**config.mk**
```make
export PLATFORM = ihp-sg13g2
export DESIGN_NAME = sr_latch_driver
export DESIGN_NICKNAME = d
export VERILOG_FILES = /design/src/rtl/sr_latch_pkg.sv /design/src/rtl/sr_latch_driver_sync2.sv /design/src/rtl/sr_latch_driver.sv
export SDC_FILE = /design/constraint.sdc
export NUM_CORES = 1
export LEC_CHECK = 0
export BUFFER_PORTS_ARGS = -buffer_cell sg13g2_buf_2
export CAP_MARGIN = 5
export CORE_AREA = 18 18 81 84
export DETAILED_ROUTE_END_ITERATION = 10
export DIE_AREA = 0 0 99 102
export PLACE_DENSITY = 0.41
export SYNTH_ARGS = -nofsm -noshare
export SYNTH_HDL_FRONTEND = slang
export SYNTH_SLANG_ARGS = --single-unit
```
**constraint.sdc**
```tcl
create_clock -name clk -period 1.2 [get_ports clk]
set_input_delay 0.24 -clock clk [delete_from_list [all_inputs] [get_ports clk]]
set_output_delay 0.24 -clock clk [all_outputs]
set_load 0.05 [all_outputs]
```
**src/rtl/sr_latch_pkg.sv**
```systemverilog
// Shared types and default constants for the SR latch write driver.
package sr_latch_pkg;

  typedef enum logic [1:0] {
    IDLE   = 2'd0,
    PULSE  = 2'd1,
    SETTLE = 2'd2,
    CHECK  = 2'd3
  } srl_state_e;

  localparam int SRL_PULSE_W_DEF  = 2;
  localparam int SRL_SETTLE_W_DEF = 3;

endpackage

```
**src/rtl/sr_latch_driver_sync2.sv**
```systemverilog
// 1-bit two-flop synchronizer with synchronous active-high reset.
module sync2 (
  input  logic clk,
  input  logic rst,
  input  logic d,
  output logic q
);

  logic meta;

  always_ff @(posedge clk) begin
    if (rst) begin
      meta <= 1'b0;
      q    <= 1'b0;
    end else begin
      meta <= d;
      q    <= meta;
    end
  end

endmodule

```
**src/rtl/sr_latch_driver.sv**
```systemverilog
// Write sequencer for an external NAND set/reset latch: one fixed-width active-low pulse,
// settle interval, then optional readback when SR_LATCH_DRIVER_READBACK_EN is defined.
module sr_latch_driver
  import sr_latch_pkg::*;
#(
  parameter int PULSE_W  = SRL_PULSE_W_DEF,
  parameter int SETTLE_W = SRL_SETTLE_W_DEF
) (
  input  logic clk,
  input  logic rst,
  input  logic req,
  input  logic data,
  output logic rdy,
  output logic set_n,
  output logic reset_n,
  input  logic q,
  input  logic nq,
  output logic done,
  output logic err,
  output logic q_out
);

  localparam int MAX_W = (PULSE_W > SETTLE_W) ? PULSE_W : SETTLE_W;
  localparam int CNT_W = (MAX_W > 1) ? $clog2(MAX_W) : 1;

  srl_state_e       state, state_nxt;
  logic [CNT_W-1:0] cnt, cnt_nxt;
  logic             data_r, data_nxt;
  logic             accept, mismatch;
  logic             rdy_nxt, set_n_nxt, reset_n_nxt, done_nxt, err_nxt, q_out_nxt;

`ifdef SR_LATCH_DRIVER_READBACK_EN
  logic q_s, nq_s;

  if (SETTLE_W < 3) begin : g_bad_settle
    $error("sr_latch_driver: SETTLE_W must be >= 3 with readback enabled");
  end

  sync2 u_sync_q  (.clk(clk), .rst(rst), .d(q),  .q(q_s));
  sync2 u_sync_nq (.clk(clk), .rst(rst), .d(nq), .q(nq_s));

  assign mismatch = (q_s != data_r) | (nq_s != ~data_r);
`else
  logic unused_readback;
  assign unused_readback = q ^ nq;
  assign mismatch        = 1'b0;
`endif

  // rdy is only ever high while in IDLE, so it alone qualifies acceptance.
  assign accept = rdy & req;

  always_ff @(posedge clk) begin
    if (rst) begin
      state  <= IDLE;
      cnt    <= '0;
      data_r <= 1'b0;
    end else begin
      state  <= state_nxt;
      cnt    <= cnt_nxt;
      data_r <= data_nxt;
    end
  end

  always_comb begin
    state_nxt = state;
    cnt_nxt   = cnt;
    data_nxt  = data_r;
    done_nxt  = 1'b0;
    err_nxt   = err;
    q_out_nxt = q_out;
    unique case (state)
      IDLE: begin
        if (accept) begin
          state_nxt = PULSE;
          cnt_nxt   = CNT_W'(PULSE_W - 1);
          data_nxt  = data;
          err_nxt   = 1'b0;
        end
      end
      PULSE: begin
        if (cnt == '0) begin
          state_nxt = SETTLE;
          cnt_nxt   = CNT_W'(SETTLE_W - 1);
        end else begin
          cnt_nxt = cnt - 1'b1;
        end
      end
      SETTLE: begin
        if (cnt == '0) begin
          state_nxt = CHECK;
          cnt_nxt   = '0;
        end else begin
          cnt_nxt = cnt - 1'b1;
        end
      end
      CHECK: begin
        state_nxt = IDLE;
        cnt_nxt   = '0;
        done_nxt  = 1'b1;
        q_out_nxt = data_r;
        err_nxt   = mismatch;
      end
      default: begin
        state_nxt = IDLE;
        cnt_nxt   = '0;
      end
    endcase
    // Line drives decode the current state, so each line sits one cycle behind the FSM.
    rdy_nxt     = (state == IDLE) && !accept;
    set_n_nxt   = !((state == PULSE) && data_r);
    reset_n_nxt = !((state == PULSE) && !data_r);
  end

  always_ff @(posedge clk) begin
    if (rst) begin
      rdy     <= 1'b1;
      set_n   <= 1'b1;
      reset_n <= 1'b1;
      done    <= 1'b0;
      err     <= 1'b0;
      q_out   <= 1'b0;
    end else begin
      rdy     <= rdy_nxt;
      set_n   <= set_n_nxt;
      reset_n <= reset_n_nxt;
      done    <= done_nxt;
      err     <= err_nxt;
      q_out   <= q_out_nxt;
    end
  end

endmodule

```
==> impl_metrics.toml, run 1 <==
[run_status]
status = "completed"

[timing]
finalHoldViolCount = 0
fmax_ghz = 1.302
tightest_slew_ns = 0.1546
skew_ns = 0.001245
hold_ws_ns = 0.2551
slew_headroom = 0.9383
rsz0062_at_grt = "false"
drv_fanout = 0
setup-tns-final_ns = 0
final-max-slew-violation-count = 0
min_period_ns = 0.7680
period_share = 0.6400
setup_viol = 0

[setup_path]
crit_chain = "buf_2"
critPathMaxFanout = 4
path_buf_inv = 1
end_kind = "output port"
critPathKind = "flip-flop to output port"
critical_path.top_delay_family = "flip-flops"
cp.arrival_ns = 0.53
critPathLaunchType = "flip-flop"
critPathRequiredTime_ns = 0.96
max_stage_delay_ns = 0.21
cpMaxStageDelayCell = "dfrbpq_1"

[floorplanning]
io_pins = 12
die_h_um = 102
initial_core_util = 0.2086
core_um2 = 4010
num_rows = 17
chipWidth_um = 99
die-area_um2 = 10100
n_tap_cell = 0

[synthesis]
yosysWarnings = 1
synth-seq-cells = 10
synth_cell_types = 20
ys_seq_area_frac = 0.5857
synthCells = 46
syn_area_um2 = 836.4
syn_avg_cell_area_um2 = 18.18

[routing]
wirelength_um = 1139
post-route-drc-count = 0
drtIter0Drc = 5
viasPerCell = 4.723
wl_per_cell_um = 17.52
vias = 307
dr.pass1.iters = 4
antenna_left = 0

[clock_network]
cts_resized = 0
ctsHoldBuffers = 0
clock_sinks = 10
cts_htree_levels = 1
clkTransAtPathRegs_ns = 0.06
cts_tree = "built"
clk_latency_ns = 0.15
cts_root_buffer = "buf_2"
cts.path.max_buffers = 2
cts_made_buffers = 3
postCtsSetupRepairBufs = 0

[final_layout]
finalNonFillerCells = 65
synthToLayoutAreaGrowth_pct = 18.87
multi_input_area_um2 = 324.8
layout.nets = 73
layout_common_cells = "buf_2, dfrbpq_1, tiehi, a21oi_1, nand2_1"
diodes = 0
design_area_um2 = 994.3
drive_gt1_frac = 0.2615
regArea_um2 = 489.9
layout_commonest_cell = "buf_2"
utilization = 0.2480
n_fill_cell = 289

[place]
placed_cells = 62
place_congestion = 0.4355
place_hpwl_um = 910.3
numPortBuffers = 8
dpl_cell_area_um2 = 967.1

[power_and_ir_drop]
total_leakage_power_nw = 189.2
powerDensity_nw_per_um2 = 839.0
peakVddDrop_uv = 5578

[global_route]
grt_usage = 0.01773
grt-ovfl-total = 0
grt_pass1_vias = 326
grt_max_degree = 9
antenna_found_initial = 0
grt_pass1_wl_um = 1886

[worst_hold_path]
holdCritPathClass = "input pin to flip-flop"

[run]
max-cap-violations = 0
[layout make-up]
cell class	instances	area share
timing repair buffer	8	0.07299
tie	11	0.08029
clock buffer	3	0.02737
sequential	10	0.4927
multi-input combinational	33	0.3266
[through the flow]
step | power, mW | worst slack [ns]
finish | 0.8342 | 0.4320
global route | 0.8818 | 0.3709
CTS | 0.8459 | 0.4177
detailed placement | 0.7305 | 0.4409
global placement | 0.7331 | 0.4391
floorplan | 0.6906 | 0.4588
[report_power, final]
part / internal [mW] / switching (mW)
combinational: 0.0868 / 0.0859
clock: 0.0497 / 0.0639
sequential: 0.508 / 0.0400
total: 0.644 / 0.190
[per-layer routing]
metal,vias to the layer above,routed length (um),track usage,share of wire
Metal1,189,-,-,-
Metal2,118,653,0.04231,0.57
Metal3,0,486,0.02973,0.43
Metal5,-,0,0,0
Metal4,0,0,0,0
[cells in the mapped netlist]
library cell,number,share of area
buf_1,1,0.0087
nor2_2,1,0.013
nor2_1,3,0.026
tiehi,1,0.0087
or2_2,1,0.013
nand4_1,1,0.013
a22oi_1,1,0.013
nand2_1,4,0.035
xnor2_1,1,0.017
and2_1,2,0.022
nor2b_2,3,0.046
o21ai_1,2,0.022
mux2_2,1,0.024
nand2b_1,2,0.022
a21oi_1,6,0.065
a21o_1,1,0.015
nand3_1,2,0.022
tielo,1,0.0087
nor2b_1,2,0.022
dfrbpq_1,10,0.59
[path summary, 6_finish.rpt]
path,startpoint,to,slack (ns),cells after the start
setup / recovery,rdy,rdy,0.43,1
hold / removal,data,data_r,0.26,3
setup reg to reg,state[0],set_n,0.44,3
hold reg to reg,q_out,q_out,0.30,2
[logic make-up (layout without fill, tap and decap cells)]
family,count (synthesis),in the layout,synth area share
AOI/OAI and AO/OA,10,10,0.1149
xor gates and xnor gates,1,1,0.01735
buffers and inverters,1,11,0.008677
DFF,10,10,0.5857
muxes,1,1,0.02386
other,2,11,0.01735
and+or+nand+nor,21,21,0.2321
[flip-flops by register name (all words and copies together) (netlist names)]
name,count
q_out,1
rdy,1
cnt,2
reset_n,1
done,1
state,2
set_n,1
data_r,1
Power figures use the tool's default switching activity.
==> run 2, diff against run 1 <==
==> constraint.sdc (replaced) <==
create_clock -name clk -period 0.8 [get_ports clk]
set_input_delay 0.16 -clock clk [delete_from_list [all_inputs] [get_ports clk]]
set_output_delay 0.16 -clock clk [all_outputs]
set_load 0.05 [all_outputs]
==> impl_metrics.toml, run 2 (same netlist as run 1, synthesis figures left out) <==
[global_route]
grt_pass1_vias = 308
grt_busiest_layer = "Metal2"
use_metal4 = 0
metal2_usage = 0.05219
grt_pass1_wl_um = 1929
grtUsagemetal3 = 0.02713
grt_max_degree = 9
grt_usage = 0.01919
antenna_found_initial = 0
grt-ovfl-total = 0

[power_and_ir_drop]
p_seq_frac = 0.644
powerDensity_nw_per_um2 = 1262
total_leakage_power_nw = 188.6
internal_power_mw = 0.9732
swShare = 0.2311
power.switching_mw = 0.2926
clock_power_share = 0.136
peakVddDrop_uv = 4648
power_frac_comb = 0.220
finalPower_mw = 1.266

[timing]
min_period_ns = 0.7038
final-max-slew-violation-count = 0
setup-tns-final_ns = 0
drv_fanout = 0
finalHoldViolCount = 0
fmax_ghz = 1.421
slew_headroom = 0.9542
skew_ns = 0.0004580
period_share = 0.8797
timing.final.ws_setup_ns = 0.09620
setup_viol = 0
rsz0062_at_grt = "false"
tightest_slew_ns = 0.1149

[final_layout]
layout.nets = 74
drive_gt1_frac = 0.2727
reg.largest.list = "cnt: 2 flops, state: 2 flops"
finalNonFillerCells = 66
synthToLayoutAreaGrowth_pct = 19.96
layout_common_cells = "buf_2, tiehi, dfrbpq_1, a21oi_1, nand2_1"
diodes = 0
n_fill_cell = 289
layout_commonest_cell = "buf_2"

[floorplanning]
n_tap_cell = 0
initial_core_util = 0.2086
io_pins = 12
core_um2 = 4010
chipWidth_um = 99
die_h_um = 102
num_rows = 17
die-area_um2 = 10100

[routing]
post-route-drc-count = 0
wl_per_cell_um = 18.12
antenna_left = 0
drtIter0Drc = 8
dr.pass1.iters = 4
viasPerCell = 4.561
wirelength_um = 1196
vias = 301

[clock_network]
cts_resized = 0
clock_sinks = 10
cts.path.max_buffers = 2
clk_latency_ns = 0.16
cts_made_buffers = 3
postCtsSetupRepairBufs = 0
cts_root_buffer = "buf_2"
ctsHoldBuffers = 0
clkTransAtPathRegs_ns = 0.05
cts_tree = "built"
cts_htree_levels = 1

[place]
place_congestion = 0.4355
numPortBuffers = 8
place_ws_ns = 0.07533
place_hpwl_um = 964.4
placed_cells = 63

[setup_path]
r2r_slack_ns = 0.1
critPathRequiredTime_ns = 0.84
critPathKind = "flip-flop to flip-flop"
cp.arrival_ns = 0.75
rr_endpoint = "state[0]"
reg2reg_from = "cnt[0]"
end_kind = "flip-flop"
critPathLaunchType = "flip-flop"
r2r.worst_path.cells = 3
critPathMaxFanout = 5

[worst_hold_path]
whs_path_depth = 3
min_to = "data_r"
holdCritPathClass = "input pin to flip-flop"
hp-start = "data"

[run]
max-cap-violations = 0

[run_status]
status = "completed"
==> run 2: changes by cell type in the layout (fill, tap and decap cells not counted) <==
cell / change
dfrbpq_2: +1
buf_1: +1
dfrbpq_1: -1
==> run 2: layout make-up <==
type / instances / area (um^2) / area share
Sequential cell: 10 / 491.7 / 0.4901
Multi-Input combinational cell: 33 / 324.8 / 0.3237
Timing Repair Buffer: 9 / 79.83 / 0.07957
Tie cell: 11 / 79.83 / 0.07957
Clock buffer: 3 / 27.22 / 0.02712
==> run 2: how the worst max path moves through the flow <==
stage / to / startpoint / depth (start not counted)
CTS: cnt[1] / state[1] / 3
floorplan: state[0] / rdy / 3
global route: state[0] / cnt[0] / 3
finish: state[0] / cnt[0] / 3
detailed placement: cnt[1] / state[1] / 3
global placement: cnt[1] / state[1] / 3
==> run 2: power groups by stage <==
stage	clock network, mW	logic, mW	registers (mW)
after floorplan	0	0.179	0.857
after global routing	0.211	0.311	0.822
after detailed placement	0	0.281	0.825
final	0.173	0.278	0.815
after global placement	0	0.282	0.824
after CTS	0.189	0.282	0.812
==> run 2: critical path, cell delays in order, from the launching register on <==
cell      delay [ns]
dfrbpq_1        0.22
nor2_1          0.12
mux2_2          0.20
nor2_1          0.05
==> run 2: layer usage <==
layer | wire length (um) | part of all wire | vias up
Metal1 | - | - | 192
Metal2 | 712 | 0.60 | 109
Metal3 | 483 | 0.40 | 0
Metal4 | 0 | 0 | 0
Metal5 | 0 | 0 | -
==> run 2: metrics by stage <==
stage | hold slack, ns | area, um^2 | util
after floorplan | 0.2127 | 901.8 | -
after global placement | 0.2822 | 974.3 | 0.2430
after detailed placement | 0.2830 | 974.3 | 0.2430
after CTS | 0.1645 | 1002 | 0.2498
after global routing | 0.1584 | 1003 | 0.2502
final | 0.1724 | 1003 | 0.2502
==> run 3, diff against run 2 <==
--- a/config.mk
+++ b/config.mk
@@ -10,7 +10,7 @@
 export CORE_AREA = 18 18 81 84
 export DETAILED_ROUTE_END_ITERATION = 10
 export DIE_AREA = 0 0 99 102
-export PLACE_DENSITY = 0.41
+export PLACE_DENSITY = 0.42
 export SYNTH_ARGS = -nofsm -noshare
 export SYNTH_HDL_FRONTEND = slang
 export SYNTH_SLANG_ARGS = --single-unit
==> impl_metrics.toml, run 3 (same netlist as run 1, synthesis figures left out) <==
[timing]
slew_headroom = 0.9548
period_share = 0.9014
drv_fanout = 0
finalHoldViolCount = 0
skew_ns = 0.004904
final-max-slew-violation-count = 0
fmax_ghz = 1.387
setup-tns-final_ns = 0
tightest_slew_ns = 0.1134
min_period_ns = 0.7211
rsz0062_at_grt = "false"
timing.final.ws_setup_ns = 0.07885
hold_ws_ns = 0.1719
setup_viol = 0

[clock_network]
cts_root_buffer = "buf_2"
cts_resized = 0
cts_made_buffers = 3
postCtsSetupRepairBufs = 0
clock_sinks = 10
cts_htree_levels = 1
clkTransAtPathRegs_ns = 0.06
cts_tree = "built"
ctsHoldBuffers = 0
cts.path.max_buffers = 2
clk_latency_ns = 0.16

[setup_path]
critPathKind = "flip-flop to flip-flop"
critPathMaxFanout = 5
cp.arrival_ns = 0.77
critPathLaunchType = "flip-flop"
reg2reg_from = "state[0]"
crit_start = "state[0]"
critPathRequiredTime_ns = 0.85
end_kind = "flip-flop"

[routing]
dr.pass1.iters = 3
vias = 329
wl_metal3_um = 722
wirelength_um = 1265
wl_per_cell_um = 19.17
wl_metal2_um = 542
wl_metal4_um = 0
viasPerCell = 4.985
post-route-drc-count = 0
top_layer = "Metal3"
antenna_left = 0
drtIter0Drc = 20

[global_route]
grt-ovfl-total = 0
antenna_found_initial = 0
grt_usage = 0.02034
grt_pass1_wl_um = 2152
grt_pass1_vias = 368
grt_max_degree = 9

[run_status]
status = "completed"

[final_layout]
utilization = 0.2502
synthToLayoutAreaGrowth_pct = 19.96
layout_commonest_cell = "buf_2"
layout_common_cells = "buf_2, tiehi, dfrbpq_1, a21oi_1, nand2_1"
drive_gt1_frac = 0.2727
layout.nets = 74
n_fill_cell = 283
reg.largest.list = "cnt: 2 flops, state: 2 flops"
diodes = 0

[power_and_ir_drop]
swShare = 0.2398
power.switching_mw = 0.3067
internal_power_mw = 0.9721
total_leakage_power_nw = 190.2
clock_power_share = 0.144
powerDensity_nw_per_um2 = 1275
p_seq_frac = 0.639
peakVddDrop_uv = 8411
finalPower_mw = 1.279
power_frac_comb = 0.217

[place]
numPortBuffers = 8
place_congestion = 0.4907
place_ws_ns = 0.07127
place_hpwl_um = 991.9

[floorplanning]
num_rows = 17
io_pins = 12
initial_core_util = 0.2086
core_um2 = 4010
chipWidth_um = 99
die-area_um2 = 10100
die_h_um = 102
n_tap_cell = 0

[run]
max-cap-violations = 0

[worst_hold_path]
hp-start = "data"
holdCritPathClass = "input pin to flip-flop"
-- run 3: cell counts in the layout (fill, tap and decap cells not counted) --
No cell type changed its count.
-- run 3: worst max-delay path, cell delays in order, from the launching register on --
cell and delay, ns:
dfrbpq_1 0.24, nor2b_2 0.17, nor2b_2 0.14, nand2b_1 0.06
-- run 3: metal layers --
| metal | GRT usage | vias to the layer above |
|---|---|---|
| Metal5 | 0 | - |
| Metal3 | 0.04162 | 0 |
| Metal4 | 0 | 0 |
| Metal1 | - | 191 |
| Metal2 | 0.03902 | 138 |
-- run 3: power by group through the flow --
stage                     clock network [mW]  logic [mW]  registers [mW]
after floorplan                            0       0.179           0.857
after global placement                     0       0.276           0.826
after detailed placement                   0       0.281           0.827
after CTS                              0.190       0.282           0.815
after global routing                   0.215       0.310           0.825
final                                  0.185       0.277           0.817
-- run 3: path summary, 6_finish.rpt --
kind	endpoint	slack (ns)	cells after the start
max	reset_n	0.08	3
min	data_r	0.17	3
max reg2reg	reset_n	0.08	3
min reg2reg	set_n	0.31	1
-- run 3: layout make-up --
cell class              instances  area [um^2]  share of cell area
tie cells                      11        79.83             0.07957
multi-input cells              33        324.8              0.3237
clock buffers                   3        27.22             0.02712
repair buffers                  9        79.83             0.07957
flip-flops and latches         10        491.7              0.4901
-- run 3: stage by stage --
step / cells / area [um^2]
6_report: 66 / 1003
5_1_grt: 66 / 1003
4_1_cts: 66 / 1002
3_5_place_dp: 63 / 974.3
3_3_place_gp: 63 / 974.3
2_1_floorplan: 55 / 901.8
